<file path="src/rtl/unified_mem_arbiter_pkg.sv">
// Shared types and constants for the unified I/D memory arbiter.
package unified_mem_arbiter_pkg;

  // Arbiter sequencing states: idle/issue, or waiting on a fetch or data read.
  typedef enum logic [1:0] {
    StIdle = 2'd0,
    StRdI  = 2'd1,
    StRdD  = 2'd2
  } arb_state_e;

  // Supported RAM read latency range; the latency counter is sized for the maximum.
  localparam int unsigned RdLatMin = 1;
  localparam int unsigned RdLatMax = 3;
  localparam int unsigned LatCntW  = 2;

  localparam int unsigned DataW = 32;

  // Width needed to hold a streak count of 0..max_streak.
  function automatic int unsigned streak_width(input int unsigned max_streak);
    if (max_streak < 2) begin
      return 1;
    end
    return $clog2(max_streak + 1);
  endfunction

endpackage

</file>
<file path="src/rtl/unified_mem_arbiter_lat_cnt.sv">
// Loadable down-counter timing an outstanding RAM read.
// Loaded with the read latency on the issue edge; done_o marks the cycle in which
// the RAM read data is valid and must be captured.
module unified_mem_arbiter_lat_cnt
  import unified_mem_arbiter_pkg::*;
#(
  parameter int unsigned Width = LatCntW
) (
  input  logic             clk_i,
  input  logic             rst_ni,
  input  logic             load_i,
  input  logic [Width-1:0] load_val_i,
  output logic             done_o
);

  logic [Width-1:0] count_q, count_d;

  // Next count: load on issue, otherwise count down to zero and stay there.
  always_comb begin
    count_d = count_q;
    if (load_i) begin
      count_d = load_val_i;
    end else if (count_q != '0) begin
      count_d = count_q - Width'(1);
    end
  end

  // Count register; a reset aborts any read in flight.
  always_ff @(posedge clk_i or negedge rst_ni) begin
    if (!rst_ni) begin
      count_q <= '0;
    end else begin
      count_q <= count_d;
    end
  end

  // Final wait cycle: a count of one means the RAM output is valid now.
  assign done_o = (count_q == Width'(1));

endmodule

</file>
<file path="src/rtl/unified_mem_arbiter.sv">
// Shares one single-port synchronous RAM between instruction fetch (I) and data (D).
// One read is outstanding at a time; writes complete in their issue cycle. D has
// priority, but after MAX_D_STREAK consecutive D grants with a fetch waiting, I wins.
// RD_LAT must lie in 1..3.
module unified_mem_arbiter
  import unified_mem_arbiter_pkg::*;
#(
  parameter int unsigned ADDR_W       = 10,
  parameter int unsigned RD_LAT       = 1,
  parameter int unsigned MAX_D_STREAK = 4
) (
  input  logic              clk,
  input  logic              rst,
  input  logic              i_req,
  input  logic [31:0]       i_addr,
  output logic              i_gnt,
  output logic              i_rvalid,
  output logic [DataW-1:0]  i_rdata,
  input  logic              d_req,
  input  logic              d_we,
  input  logic [31:0]       d_addr,
  input  logic [DataW-1:0]  d_wdata,
  output logic              d_gnt,
  output logic              d_rvalid,
  output logic [DataW-1:0]  d_rdata,
  output logic              ram_en,
  output logic              ram_we,
  output logic [ADDR_W-1:0] ram_addr,
  output logic [DataW-1:0]  ram_wdata,
  input  logic [DataW-1:0]  ram_rdata,
  output logic              busy
);

  localparam int unsigned         StreakW   = streak_width(MAX_D_STREAK);
  localparam logic [StreakW-1:0]  StreakMax = StreakW'(MAX_D_STREAK);
  localparam logic [LatCntW-1:0]  LatLoad   = LatCntW'(RD_LAT);

  arb_state_e         state_q, state_d;
  logic [StreakW-1:0] streak_q, streak_d;
  logic               d_win, i_win;
  logic               issue_rd;
  logic               lat_done;
  logic               i_rvalid_q, d_rvalid_q;
  logic [DataW-1:0]   i_rdata_q, d_rdata_q;

  // Byte-offset and high address bits are ignored by design.
  logic unused_addr_bits;
  assign unused_addr_bits = ^{i_addr[31:ADDR_W+2], i_addr[1:0],
                              d_addr[31:ADDR_W+2], d_addr[1:0]};

  // Arbitration, RAM issue and next state; everything combinational is forced low in reset.
  always_comb begin
    state_d   = state_q;
    d_win     = 1'b0;
    i_win     = 1'b0;
    i_gnt     = 1'b0;
    d_gnt     = 1'b0;
    ram_en    = 1'b0;
    ram_we    = 1'b0;
    ram_addr  = '0;
    ram_wdata = '0;
    case (state_q)
      StIdle: begin
        // D wins unless a waiting fetch has already sat out a full D streak.
        d_win = d_req && !(i_req && (streak_q == StreakMax));
        i_win = i_req && !d_win;
        if (d_win) begin
          d_gnt    = 1'b1;
          ram_en   = 1'b1;
          ram_we   = d_we;
          ram_addr = d_addr[ADDR_W+1:2];
          if (d_we) begin
            ram_wdata = d_wdata;
          end else begin
            state_d = StRdD;
          end
        end else if (i_win) begin
          i_gnt    = 1'b1;
          ram_en   = 1'b1;
          ram_addr = i_addr[ADDR_W+1:2];
          state_d  = StRdI;
        end
      end
      StRdI, StRdD: begin
        if (lat_done) begin
          state_d = StIdle;
        end
      end
      default: begin
        state_d = StIdle;
      end
    endcase
    if (!rst) begin
      state_d   = StIdle;
      i_gnt     = 1'b0;
      d_gnt     = 1'b0;
      ram_en    = 1'b0;
      ram_we    = 1'b0;
      ram_addr  = '0;
      ram_wdata = '0;
    end
  end

  assign issue_rd = i_gnt || (d_gnt && !d_we);

  // Streak of D grants taken while a fetch waits; cleared once I is served or stops asking.
  always_comb begin
    streak_d = streak_q;
    if (!i_req || i_gnt) begin
      streak_d = '0;
    end else if (d_gnt && (streak_q != StreakMax)) begin
      streak_d = streak_q + StreakW'(1);
    end
  end

  unified_mem_arbiter_lat_cnt #(
    .Width(LatCntW)
  ) u_lat_cnt (
    .clk_i      (clk),
    .rst_ni     (rst),
    .load_i     (issue_rd),
    .load_val_i (LatLoad),
    .done_o     (lat_done)
  );

  // FSM state and streak registers.
  always_ff @(posedge clk or negedge rst) begin
    if (!rst) begin
      state_q  <= StIdle;
      streak_q <= '0;
    end else begin
      state_q  <= state_d;
      streak_q <= streak_d;
    end
  end

  // Capture read data on the last wait cycle; rvalid pulses the cycle after, back in idle.
  always_ff @(posedge clk or negedge rst) begin
    if (!rst) begin
      i_rvalid_q <= 1'b0;
      d_rvalid_q <= 1'b0;
      i_rdata_q  <= '0;
      d_rdata_q  <= '0;
    end else begin
      i_rvalid_q <= (state_q == StRdI) && lat_done;
      d_rvalid_q <= (state_q == StRdD) && lat_done;
      if ((state_q == StRdI) && lat_done) begin
        i_rdata_q <= ram_rdata;
      end
      if ((state_q == StRdD) && lat_done) begin
        d_rdata_q <= ram_rdata;
      end
    end
  end

  assign i_rvalid = i_rvalid_q;
  assign d_rvalid = d_rvalid_q;
  assign i_rdata  = i_rdata_q;
  assign d_rdata  = d_rdata_q;
  assign busy     = (state_q != StIdle);

endmodule
</file>
<file path="config.mk">
export PLATFORM = ihp-sg13g2
export DESIGN_NAME = unified_mem_arbiter
export DESIGN_NICKNAME = d
export VERILOG_FILES = /design/src/rtl/unified_mem_arbiter_pkg.sv /design/src/rtl/unified_mem_arbiter_lat_cnt.sv /design/src/rtl/unified_mem_arbiter.sv
export SDC_FILE = /design/constraint.sdc
export NUM_CORES = 1
export LEC_CHECK = 0
export BUFFER_PORTS_ARGS = -buffer_cell sg13g2_buf_2
export CAP_MARGIN = 20
export CORE_AREA = 25 25 168 171
export CTS_BUF_LIST = sg13g2_buf_4
export DETAILED_ROUTE_END_ITERATION = 6
export DIE_AREA = 0 0 193 196
export SLEW_MARGIN = 20
export SYNTH_ARGS = -nofsm -noshare
export SYNTH_HDL_FRONTEND = slang
export SYNTH_HIERARCHICAL = 1
export SYNTH_SLANG_ARGS = --single-unit
</file>
<file path="constraint.sdc">
create_clock -name clk -period 1.3 [get_ports clk]
set_input_delay 0.13 -clock clk [delete_from_list [all_inputs] [get_ports clk]]
set_output_delay 0.13 -clock clk [all_outputs]
set_load 0.05 [all_outputs]
</file>
<file path="ihp-sg13g2_excerpts/config.mk">
# Excerpt of ihp-sg13g2/config.mk
# The design's config.mk overrides what is set with ?=.
export DONT_USE_CELLS += \
sg13g2_lgcp_1 \
sg13g2_sighold \
sg13g2_slgcp_1 \
sg13g2_dfrbp_2
export IO_PLACER_V ?= Metal2
export IO_PLACER_H ?= Metal3
export MIN_ROUTING_LAYER    ?= Metal2
export MAX_ROUTING_LAYER    ?= Metal5
</file>
<file path="ihp-sg13g2_excerpts/tech.lef">
# Excerpt of ihp-sg13g2/lef/sg13g2_tech.lef
LAYER Metal1
  TYPE ROUTING ;
  DIRECTION HORIZONTAL ;
  PITCH 0.42 ;
  WIDTH 0.16 ;
END Metal1
LAYER Metal2
  TYPE ROUTING ;
  DIRECTION VERTICAL ;
  PITCH 0.48 ;
  WIDTH 0.20 ;
END Metal2
LAYER Metal3
  TYPE ROUTING ;
  DIRECTION HORIZONTAL ;
  PITCH 0.42 ;
  WIDTH 0.20 ;
END Metal3
LAYER Metal4
  TYPE ROUTING ;
  DIRECTION VERTICAL ;
  PITCH 0.48 ;
  WIDTH 0.20 ;
END Metal4
LAYER Metal5
  TYPE ROUTING ;
  DIRECTION HORIZONTAL ;
  PITCH 0.42 ;
  WIDTH 0.20 ;
END Metal5
# Excerpt of ihp-sg13g2/lef/sg13g2_stdcell.lef
SITE CoreSite
  CLASS CORE ;
  SIZE 0.48 BY 3.78 ;
END CoreSite
</file>
<file path="ihp-sg13g2_excerpts/setRC.tcl">
# Excerpt of ihp-sg13g2/setRC.tcl
# kohm/um and pF/um, for estimates until the routed wires are extracted.
set_layer_rc -layer Metal2 -resistance 2.53519E-03 -capacitance 1.69121E-04
set_layer_rc -layer Metal3 -resistance 1.54329E-03 -capacitance 1.82832E-04
set_layer_rc -layer Metal4 -resistance 6.31424E-04 -capacitance 1.66454E-04
set_layer_rc -layer Metal5 -resistance 6.84051E-04 -capacitance 8.57431E-05
set_wire_rc -signal -resistance 2.07259E-03 -capacitance 1.73072E-04
set_wire_rc -clock -resistance 2.48603E-03 -capacitance 1.44812E-04
</file>
<file path="ihp-sg13g2_excerpts/cells.lib">
/* Excerpt of the cell library that the flow read, with its values unchanged. It holds, for a
   selection of cell families, the type with the most instances after synthesis of run 1. It also
   covers part of the worst setup path after layout of run 1. Delay tables are given for some arcs
   of that path. Everything else is left out. */
/* ihp-sg13g2/lib/sg13g2_stdcell_typ_1p20V_25C.lib */
library (sg13g2_stdcell_typ_1p20V_25C) {
  delay_model : table_lookup;
  capacitive_load_unit (1,pf);
  leakage_power_unit : "1pW";
  time_unit : "1ns";
  voltage_unit : "1V";
  nom_temperature : 25;
  nom_voltage : 1.2;
  operating_conditions (sg13g2_stdcell_typ_1p20V_25C) {
    process : 1;
    temperature : 25;
    voltage : 1.2;
  }
  lu_table_template (TIMING_DELAY_7x7ds1) {
    variable_1 : input_net_transition;
    variable_2 : total_output_net_capacitance;
  }
  cell (sg13g2_and2_1) {
    area : 9.072;
    cell_leakage_power : 137.61;
    pin (X) {
      direction : "output";
      function : "(A*B)";
      timing () {
        related_pin : "A";
        timing_sense : positive_unate;
        timing_type : combinational;
        cell_rise (TIMING_DELAY_7x7ds1) {
          index_1 ("0.0186, 0.0966, 0.174, 0.3294, 0.6408, 1.263, 2.5074");
          index_2 ("0.001, 0.0234, 0.039, 0.0648, 0.108, 0.18, 0.3");
          values ( \
            "0.0662975, 0.135082, 0.178785, 0.250414, 0.370133, 0.569514, 0.901405", \
            "0.0984872, 0.168245, 0.211872, 0.283658, 0.403311, 0.603293, 0.934841", \
            "0.119611, 0.190195, 0.234048, 0.305842, 0.425474, 0.624939, 0.957404", \
            "0.149466, 0.222967, 0.266575, 0.337999, 0.457728, 0.657588, 0.989787", \
            "0.189275, 0.270038, 0.31354, 0.384691, 0.503639, 0.703789, 1.03538", \
            "0.24278, 0.336912, 0.380839, 0.4522, 0.570777, 0.769751, 1.10164", \
            "0.314294, 0.430414, 0.478318, 0.550556, 0.670703, 0.870141, 1.2022" \
          );
        }
      }
    }
    pin (A) {
      direction : "input";
      capacitance : 0.00254256;
      rise_capacitance : 0.00254437;
      fall_capacitance : 0.00254074;
    }
    pin (B) {
      direction : "input";
      capacitance : 0.00253612;
      rise_capacitance : 0.0025895;
      fall_capacitance : 0.00248274;
    }
  }
  cell (sg13g2_buf_1) {
    area : 7.2576;
    pin (X) {
      direction : "output";
      function : "A";
      timing () {
        related_pin : "A";
        timing_sense : positive_unate;
        timing_type : combinational;
        cell_rise (TIMING_DELAY_7x7ds1) {
          index_1 ("0.0186, 0.0966, 0.174, 0.3294, 0.6408, 1.263, 2.5074");
          index_2 ("0.001, 0.0234, 0.039, 0.0648, 0.108, 0.18, 0.3");
          values ( \
            "0.0497009, 0.115315, 0.158891, 0.230819, 0.350969, 0.551218, 0.884669", \
            "0.0829743, 0.149228, 0.192875, 0.26469, 0.385024, 0.585176, 0.91895", \
            "0.103788, 0.170779, 0.214343, 0.286279, 0.406452, 0.606907, 0.940268", \
            "0.132908, 0.202704, 0.246186, 0.317797, 0.437829, 0.63809, 0.971759", \
            "0.172056, 0.249008, 0.292117, 0.363637, 0.483223, 0.683356, 1.01661", \
            "0.224761, 0.315172, 0.358203, 0.429152, 0.5489, 0.747993, 1.08054", \
            "0.295565, 0.406667, 0.45348, 0.525325, 0.64542, 0.845755, 1.1786" \
          );
        }
      }
    }
    pin (A) {
      direction : "input";
      capacitance : 0.00226339;
      rise_capacitance : 0.00229273;
      fall_capacitance : 0.00223405;
    }
  }
  cell (sg13g2_dfrbpq_1) {
    area : 48.9888;
    cell_leakage_power : 510.516;
    pin (Q) {
      direction : "output";
      function : "IQ";
    }
    pin (CLK) {
      direction : "input";
      capacitance : 0.00276968;
      rise_capacitance : 0.00296935;
      fall_capacitance : 0.00253673;
    }
    pin (D) {
      direction : "input";
      capacitance : 0.00141962;
      rise_capacitance : 0.00140953;
      fall_capacitance : 0.00142972;
    }
    pin (RESET_B) {
      direction : "input";
      capacitance : 0.00508666;
      rise_capacitance : 0.00509659;
      fall_capacitance : 0.00507838;
    }
    ff (IQ,IQN) {
      clear : "RESET_B'";
      clocked_on : "CLK";
      next_state : "D";
    }
  }
  cell (sg13g2_mux2_1) {
    area : 18.144;
    cell_leakage_power : 246.339;
    pin (X) {
      direction : "output";
      function : "(!S*A0)+(S*A1)";
    }
    pin (A0) {
      direction : "input";
      capacitance : 0.00278055;
      rise_capacitance : 0.00282301;
      fall_capacitance : 0.00273808;
    }
    pin (A1) {
      direction : "input";
      capacitance : 0.00288461;
      rise_capacitance : 0.0029269;
      fall_capacitance : 0.00284232;
    }
    pin (S) {
      direction : "input";
      capacitance : 0.00505031;
      rise_capacitance : 0.00509659;
      fall_capacitance : 0.00500403;
    }
  }
  cell (sg13g2_nand2_1) {
    area : 7.2576;
    cell_leakage_power : 81.2456;
    pin (Y) {
      direction : "output";
      function : "!(A*B)";
    }
    pin (A) {
      direction : "input";
      capacitance : 0.00288593;
      rise_capacitance : 0.00292764;
      fall_capacitance : 0.00284422;
    }
    pin (B) {
      direction : "input";
      capacitance : 0.00297812;
      rise_capacitance : 0.00309603;
      fall_capacitance : 0.0028602;
    }
  }
  cell (sg13g2_nor2_2) {
    area : 10.8864;
    pin (Y) {
      direction : "output";
      function : "!(A+B)";
      timing () {
        related_pin : "B";
        timing_sense : negative_unate;
        timing_type : combinational;
        cell_rise (TIMING_DELAY_7x7ds1) {
          index_1 ("0.0186, 0.0966, 0.174, 0.3294, 0.6408, 1.263, 2.5074");
          index_2 ("0.001, 0.0234, 0.039, 0.0648, 0.108, 0.18, 0.3");
          values ( \
            "0.0310609, 0.0993172, 0.144975, 0.219761, 0.344584, 0.552478, 0.899323", \
            "0.0515849, 0.133242, 0.179925, 0.255235, 0.380412, 0.588677, 0.935714", \
            "0.062146, 0.161613, 0.212425, 0.289809, 0.415365, 0.623506, 0.970105", \
            "0.0767924, 0.204997, 0.266687, 0.354271, 0.486423, 0.696637, 1.04305", \
            "0.0960221, 0.26652, 0.346924, 0.456857, 0.612191, 0.839146, 1.19266", \
            "0.121341, 0.34647, 0.454533, 0.599503, 0.797765, 1.07213, 1.46405", \
            "0.153764, 0.45101, 0.594452, 0.790402, 1.05603, 1.41106, 1.90204" \
          );
        }
      }
    }
    pin (A) {
      direction : "input";
      capacitance : 0.00580332;
      rise_capacitance : 0.0057576;
      fall_capacitance : 0.00584904;
    }
    pin (B) {
      direction : "input";
      capacitance : 0.00560432;
      rise_capacitance : 0.00575112;
      fall_capacitance : 0.00545751;
    }
  }
}
</file>
== Yosys cells after proc, flatten, opt, wreduce, memory -nomap -nowiden ==
Index checks and enable logic that the tools add are counted.

* Bits of input ports: 133
* Register bits after elaboration: 73
* Logic and storage cells: 68

* Multiplexer cells: 31
* Equal/unequal tests: 8
* Reductions and logical operators: 20
* Add/subtract/negate cells: 2

{| class="wikitable"
|+ Operators with widths
! operator !! number
|-
| $mux W32 || 4
|-
| $mux W10 || 4
|-
| $mux W2 || 7
|-
| $mux W1 || 13
|-
| $ne A4 B4 Y1 const B || 2
|-
| $reduce_bool A2 Y1 || 4
|-
| $logic_and A1 B1 Y1 || 7
|-
| $mux W3 || 2
|-
| $ne A3 B3 Y1 const B || 2
|-
| $eq A2 B1 Y1 const B || 2
|-
| $logic_not A1 Y1 || 4
|-
| $pmux W2 S2 || 1
|-
| $add A3 B1 Y3 const B || 1
|-
| $eq A3 B3 Y1 const B || 1
|-
| $reduce_and A3 Y1 || 1
|-
| $eq A2 B2 Y1 const B || 1
|-
| $logic_not A2 Y1 || 1
|-
| $logic_or A1 B1 Y1 || 2
|-
| $reduce_or A2 Y1 || 1
|-
| $sub A2 B1 Y2 const B || 1
|}

== Longest topological paths before layout ==
Gate-level depths: netlist of run 1.

* Depth after elaboration: 12
* Depth in mapped cells: 6
* Depth with buffers taken out: 5

== By module ==
Netlist of run 1, hierarchy kept.

{| class="wikitable"
|+ By module, submodules not included
! module !! area each (um2) !! cells each !! instances
|-
| unified_mem_arbiter || 5,858.7 || 258 || 1
|-
| unified_mem_arbiter_lat_cnt || 156.0 || 9 || 1
|}

== Worst setup path before layout of run 1 ==
OpenSTA, ideal clock, no wires.

* Kind: flip-flop to flip-flop
* Start point: reg state_q[0]
* End point: reg state_q[0]
* Buffers on the path: 1
* Setup time: 0.123 ns
* Setup slack: -0.020 ns
* Arrival time: 1.197 ns
* Stages on the path, launching flop included: 6
* Required time: 1.177 ns
* Cell sequence: dfrbpq_1 > nand2b_1 > or2_1 > buf_2 > nor3_1 > nand2b_1

* Cells in the longest elaborated chain, start to end: 4

{| class="wikitable"
|+ Ends and longest elaborated chain
! what !! RTL line !! source
|-
| start, declared || unified_mem_arbiter.sv:38 || <nowiki>arb_state_e state_q, state_d;</nowiki>
|-
| start signal, assigned || unified_mem_arbiter.sv:129 || <nowiki>state_q <= StIdle;</nowiki>
|-
| start signal, assigned || unified_mem_arbiter.sv:132 || <nowiki>state_q <= state_d;</nowiki>
|-
| $eq A2 B1 Y1 / $eq A2 B2 Y1 (equally long branches) || unified_mem_arbiter.sv:62 || <nowiki>case (state_q)</nowiki>
|-
| $reduce_or A2 Y1 || unified_mem_arbiter.sv:62 ||
|-
| $ne A3 B3 Y1 (no source line) / $pmux W2 S2 (equally long branches) || -- ||
|-
| $reduce_and A3 Y1 (no source line) / $mux W2 (equally long branches) || -- ||
|}

Several ways; a longest one is shown, not always the timed one.
A chain may end at the register's enable or synchronous reset.

== Worst setup path after layout of run 1 ==
* Start point: reg state_q[0]
* End point: out ram_wdata[20]

* Cells in the longest elaborated chain, start to end: 3

{| class="wikitable"
|+ Ends and longest elaborated chain
! what !! RTL line !! source
|-
| $logic_not A2 Y1 || unified_mem_arbiter.sv:62 ||
|-
| $mux W32 || unified_mem_arbiter.sv:62 ||
|-
| $mux W32 || unified_mem_arbiter.sv:93 || <nowiki>if (!rst) begin</nowiki>
|-
| end, declared || unified_mem_arbiter.sv:29 || <nowiki>output logic [DataW-1:0] ram_wdata,</nowiki>
|}

No other way between the ends.

== Cells and area after synthesis of run 1, for the excerpt's cell types ==
{| class="wikitable"
|+ Cells by type
! cell type !! number !! area (um2)
|-
| dfrbpq_1 || 73 || 3,576.2
|-
| mux2_1 || 64 || 1,161.2
|-
| and2_1 || 33 || 299.4
|-
| nand2_1 || 16 || 116.1
|-
| buf_1 || 5 || 36.3
|-
| nor2_2 || 1 || 10.9
|-
| other types (21) || 75 || 814.7
|-
| all cells || 267 || 6,014.7
|}

== Slew, load and delay along the final worst setup path of run 1 ==
Loads are pin plus wire capacitance. Wire resistance can move a delay away from a plain table lookup.

* Kind: flip-flop to output port
* Launch clock arrival: 0.2750 ns

{| class="wikitable"
|+ Arc by arc
! cell type !! pins !! edges !! wire delay to the input (ns) !! input transition (ns) !! fanout !! load (pF) !! arc delay (ns) !! arrival at the output (ns)
|-
| dfrbpq_1 || CLK to Q || rise to fall || 0.0000 || 0.0437 || 2 || 0.0061 || 0.1790 || 0.4539
|-
| nand2b_2 || A_N to Y || fall to fall || 0.0000 || 0.0282 || 3 || 0.0156 || 0.1220 || 0.5759
|-
| nor2_2 || B to Y || fall to rise || 0.0002 || 0.0679 || 2 || 0.0091 || 0.0718 || 0.6479
|-
| and3_2 || C to X || rise to rise || 0.0001 || 0.0610 || 3 || 0.0251 || 0.1880 || 0.8359
|-
| buf_8 || A to X || rise to rise || 0.0005 || 0.0753 || 8 || 0.0476 || 0.1012 || 0.9377
|-
| buf_1 || A to X || rise to rise || 0.0005 || 0.0378 || 1 || 0.0083 || 0.0793 || 1.0175
|-
| and2_1 || A to X || rise to rise || 0.0001 || 0.0429 || 1 || 0.0108 || 0.1066 || 1.1242
|-
| buf_8 || A to X || rise to rise || 0.0001 || 0.0556 || 1 || 0.0558 || 0.0950 || 1.2192
|}

* Arrival time: 1.2201 ns
* Required time: 1.1700 ns
* Setup slack: -0.0501 ns

==> impl_metrics.toml, run 1 <==
[synth]
post-synth-top-count-cell = "dfrbpq_1"
yosysWarningCount = 4
avgSynthCellArea_sq_um = 22.5
synth_area_sq_um = 6010
synth_top_flop_cell = "dfrbpq_1"
synth_top_area_cell = "dfrbpq_1"
synth_fp_nets = 400
synth-seq-cells = 73
ys_seq_area_frac = 0.595
synth_cells = 267
ys_types = 27
synth_commonest_cells = "dfrbpq_1, mux2_1, and2_1, nand2_1, a21oi_1"
synth_top_area_frac = 0.595
yosys-top-cells-area = "dfrbpq_1, mux2_1, and2_1"

[routing]
viasPerCell = 5.44
vias = 2914
wl_per_cell_microns = 35.4
firstDrtPassIters = 4
ant_nets = 0
drc_errors = 0
routed_wl_microns = 19000
drt_iter0_drc = 127

[pwr]
power_frac_seq = 0.508
switchingPower_uw = 3090
power.static_leakage_uw = 0.798
switching_share = 0.342
p_total_uw = 9040
p_int_uw = 5940
pwr_density_cell_nw_per_um2 = 973
p_comb_frac = 0.377
p_clk_frac = 0.115
ir_worst_vdd_mv = 8.16

[floorplan]
fp.coreArea_sq_um = 20500
die-area_sq_um = 37800
io_pins = 246
nWellTaps = 0
die_y_microns = 196
num_rows = 38
die_w_microns = 193
start_util = 0.294

[worst_setup_path]
path_max_fanout = 8
arrival_ns = 1.22
cp.required_ns = 1.17
critPathCaptureType = "output pin"
worstSetupPathType = "flop to output pin"
critPathLaunchType = "flop"

[global_route]
grt_pass1_wl_microns = 26300
grt_usage = 0.0648
antenna_found_initial = 0
grt_pass1_vias = 3162
grt_remaining_overflow = 0
grt_max_degree = 17

[sta]
fmax_mhz = 741
fin_ws_ns = -0.0501
worstMarginPinSlew_ns = 0.250
period_share = 1.04
hold_ws_ns = 0.0480
slew_headroom = 0.900
fin_tns_setup_ns = -0.865
min_period_ns = 1.35
setup_viol = 27
hold_violations = 0
drv_slew = 0
rsz0062_at_grt = "true"
fin_worst_skew_ns = 0.00667
drv_fanout = 1

[outcome]
status = "finished with violations"
violations = "max-fanout violations, negative setup slack"

[finish]
areaGrowthSynthToFinish_pct = 54.5
layout.nets = 664
diodes = 0
final_core_util = 0.454
layout-drive-gt1-share = 0.517

[clocking]
cts_sinks = 73
clk-insertion-delay-late_ns = 0.28
h-tree-depth = 4
cts_buffer_depth = 2
cts_tree = "built"
clk_pin_slew_ns = 0.04
cts_buffers = 17
clock-root-buffer = "buf_4"

[placement]
hpwl_microns = 14200
post-place-ws_ns = 0.0308
globalplace.congestion = 0.619
io_buffers = 201

[min_path]
hold_path.class = "primary input to flop"

[flow_run]
cap_violations = 0
-- state kept, by name, indices dropped and copies added (netlist names) --
signal,cells
d_rvalid,1
u_lat_cnt/count_q,2
i_rdata,32
state_q,2
streak_q,3
i_rvalid,1
d_rdata,32
-- placed cells by master, fill, tap and decap left out, types with 4 or more instances in the layout --
cell	count
buf_2	167
dfrbpq_1	69
mux2_1	64
buf_8	51
buf_1	38
and2_1	25
buf_4	21
inv_1	13
a21oi_2	11
nand3_1	11
nand2_1	11
and2_2	8
a21oi_1	5
nand2_2	5
o21ai_1	4
dfrbpq_2	4
-- cell families after synthesis --
family,Yosys count,synth area share
buf+inv,23,0.0501
compound gates,23,0.0380
flops,73,0.595
simple gates,82,0.122
mux,64,0.193
other cells,2,0.00241
-- power by group through the flow --
stage | Sequential [uW] | Combinational [uW] | Clock, uW
6_report | 4590 | 3400 | 1040
5_1_grt | 4670 | 3570 | 1170
4_1_cts | 4610 | 3410 | 1080
3_5_place_dp | 4630 | 3290 | 0
3_3_place_gp | 4600 | 3270 | 0
2_1_floorplan | 6090 | 674 | 0
-- path summary, 6_finish.rpt --
path | slack [ns] | cells past startpoint | end | start
max | -0.05 | 7 | ram_wdata[20] | state_q[0]
min | 0.05 | 2 | i_rdata[17] | ram_rdata[17]
max reg2reg | 0.04 | 12 | streak_q[2] | state_q[0]
min reg2reg | 0.32 | 2 | u_lat_cnt/count_q[1] | u_lat_cnt/count_q[0]
max in group asynchronous | 0.47 | 4 | i_rdata[18] | rst
min in group asynchronous | 0.08 | 1 | i_rdata[3] | rst
-- worst max-delay path, cell delays in order, from the launching register on --
cell and delay [ns]:
dfrbpq_1 0.18, nand2b_2 0.12, nor2_2 0.07, and3_2 0.19, buf_8 0.10, buf_1 0.08
and2_1 0.11, buf_8 0.09
-- final cells by class --
cell class	instances	area [sq um]
fillers	1146	11200
flip-flops and latches	73	3580
repair buffers	262	3140
multi-input cells	169	2230
clock buffers	17	247
clock inverters	7	38.1
inverters	6	32.7
tie cells	2	14.5
-- metal layers --
layer	global-route usage	up-vias	routed length (microns)
Metal5	0	-	0
Metal2	0.153	1345	9840
Metal1	-	1501	-
Metal4	0.00244	0	382
Metal3	0.108	68	8730
-- per-stage QoR --
step | cell area [sq um] | cells
final | 9290 | 536
after global routing | 9290 | 536
after CTS | 9050 | 527
after detailed placement | 7900 | 487
after global placement | 7900 | 487
after floorplan | 6020 | 267
-- repair_timing --
| item | CTS | global route |
|---|---|---|
| pin swaps | 24 | 32 |
| endpoints found under the hold margin | 0 | 0 |
| endpoints found under the setup margin | 44 | 49 |
| hold buffers | 0 | 0 |
| gates resized for setup | 109 | 36 |
| setup buffers | 16 | 12 |
Note: power is estimated with default switching activity, not from simulation.
==> inputs of run 2 (changes only) <==
--- a/config.mk
+++ b/config.mk
@@ -5,12 +5,12 @@
 export SDC_FILE = /design/constraint.sdc
 export NUM_CORES = 1
 export LEC_CHECK = 0
-export BUFFER_PORTS_ARGS = -buffer_cell sg13g2_buf_2
 export CAP_MARGIN = 20
 export CORE_AREA = 25 25 168 171
 export CTS_BUF_LIST = sg13g2_buf_4
 export DETAILED_ROUTE_END_ITERATION = 6
 export DIE_AREA = 0 0 193 196
+export DONT_BUFFER_PORTS = 1
 export SLEW_MARGIN = 20
 export SYNTH_ARGS = -nofsm -noshare
 export SYNTH_HDL_FRONTEND = slang
==> impl_metrics.toml, run 2 (synthesized netlist as in run 1, its figures left out) <==
[sta]
drv_fanout = 3
fin_worst_skew_ns = 0.00564
period_share = 1.11
rsz0062_at_grt = "true"
fin_tns_setup_ns = -4.37
drv_slew = 0
fmax_mhz = 691
setup_viol = 39
fin_ws_ns = -0.146
hold_ws_ns = -0.0365
worstMarginPinSlew_ns = 0.268
hold_violations = 30
min_period_ns = 1.45
slew_headroom = 0.893

[floorplan]
nWellTaps = 0
fp.coreArea_sq_um = 20500
die-area_sq_um = 37800
io_pins = 246
start_util = 0.294
num_rows = 38
die_y_microns = 196
die_w_microns = 193

[worst_setup_path]
cp.required_ns = 1.17
arrival_ns = 1.32
critPathLaunchType = "flop"
critPathCaptureType = "output pin"
worstSetupPathType = "flop to output pin"
path_max_fanout = 8

[clocking]
cts_sinks = 73
h-tree-depth = 4
cts_buffer_depth = 2
clock-root-buffer = "buf_4"
cts_tree = "built"
clk-insertion-delay-late_ns = 0.27
cts_buffers = 17
clk_pin_slew_ns = 0.05

[outcome]
violations = "negative hold slack, max-fanout violations, negative setup slack"
status = "finished with violations"

[finish]
fin_area_sq_um = 8500
final_cell_mix = "dfrbpq_1, mux2_1, buf_8"
layout.nets = 535
mostFrequentLayoutCell = "dfrbpq_1"
diodes = 0
areaGrowthSynthToFinish_pct = 41.2
layout-drive-gt1-share = 0.280

[pwr]
power.static_leakage_uw = 0.847
ir_worst_vdd_mv = 8.74
pwr_density_cell_nw_per_um2 = 986

[flow_run]
cap_violations = 0

[global_route]
grt_pass1_wl_microns = 23200
antenna_found_initial = 0
grt_pass1_vias = 2562
grt_remaining_overflow = 0
grt_max_degree = 76
grt_usage = 0.0577

[min_path]
hold_path.class = "primary input to async pin"

[routing]
firstDrtPassIters = 4
ant_nets = 0
vias = 2429
wl_per_cell_microns = 42.2
viasPerCell = 5.97
drc_errors = 0
routed_wl_microns = 17200
drt_iter0_drc = 120

[placement]
io_buffers = 0
globalplace.congestion = 0.611
hpwl_microns = 12800
placed_area_sq_um = 6840
==> run 2: cell types whose count changed in the layout (fill, tap and decap cells not counted), sizes merged <==
| cell | change |
|---|---|
| buf | -165 |
| dlygate4sd3 | +36 |
==> run 2: repair_timing <==
item,4_1_cts,5_1_grt
hold endpoints to repair,82,34
resized for setup,48,34
pin swaps,36,16
hold buffers,35,2
endpoints found under the setup margin,41,72
setup buffers,20,11
==> run 2: metal layers <==
metal   wire (microns)  GRT usage  part of all wire  vias up
Metal1               -          -                 -     1245
Metal2            8290      0.129              0.48     1136
Metal3            8440      0.103              0.49       48
Metal4             438   0.000931             0.026        0
Metal5               0          0                 0        -
==> run 2: path summary, 6_finish.rpt <==
check	endpoint	depth (start not counted)	start	slack, ns
worst min register to register	u_lat_cnt/count_q[1]	2	u_lat_cnt/count_q[0]	0.31
worst max-delay path	ram_wdata[6]	8	state_q[0]	-0.15
worst min-delay path	i_rdata[22]	0	rst	-0.04
min in group clk	streak_q[1]	2	i_req	0.03
max in group asynchronous	d_rdata[28]	1	rst	0.72
worst max register to register	streak_q[2]	12	state_q[0]	0.05
==> run 2: metrics by stage <==
step                      setup WS (ns)  utilization  std cells  power [uW]
after floorplan                   0.162            -        267        6760
after detailed placement         0.0308        0.334        319        7210
after CTS                       -0.0685        0.398        398        8410
final                            -0.146        0.415        407        8380
after global routing             -0.226        0.415        407        8710
after global placement           0.0924        0.334        319        7170
==> run 2: critical path, stage by stage, from the launching register on <==
cell and delay [ns]:
dfrbpq_1 0.18, nand2b_1 0.12, nor2_2 0.08, buf_1 0.09, and3_2 0.20, buf_8 0.11, buf_16 0.07, and2_1 0.10
buf_8 0.09
==> run 2: cell type report <==
cell class	count	area, sq um
tie	2	14.5
inverter	6	32.7
clock buffer	17	247
multi-input combinational	169	2190
clock inverter	7	38.1
timing repair buffer	133	2390
sequential	73	3580
fill	1150	12000
==> run 2: power by group <==
group | switching, uW | internal, uW | total [uW]
registers | 2010 | 4290 | 6300
clock network | 524 | 492 | 1020
logic | 364 | 697 | 1060
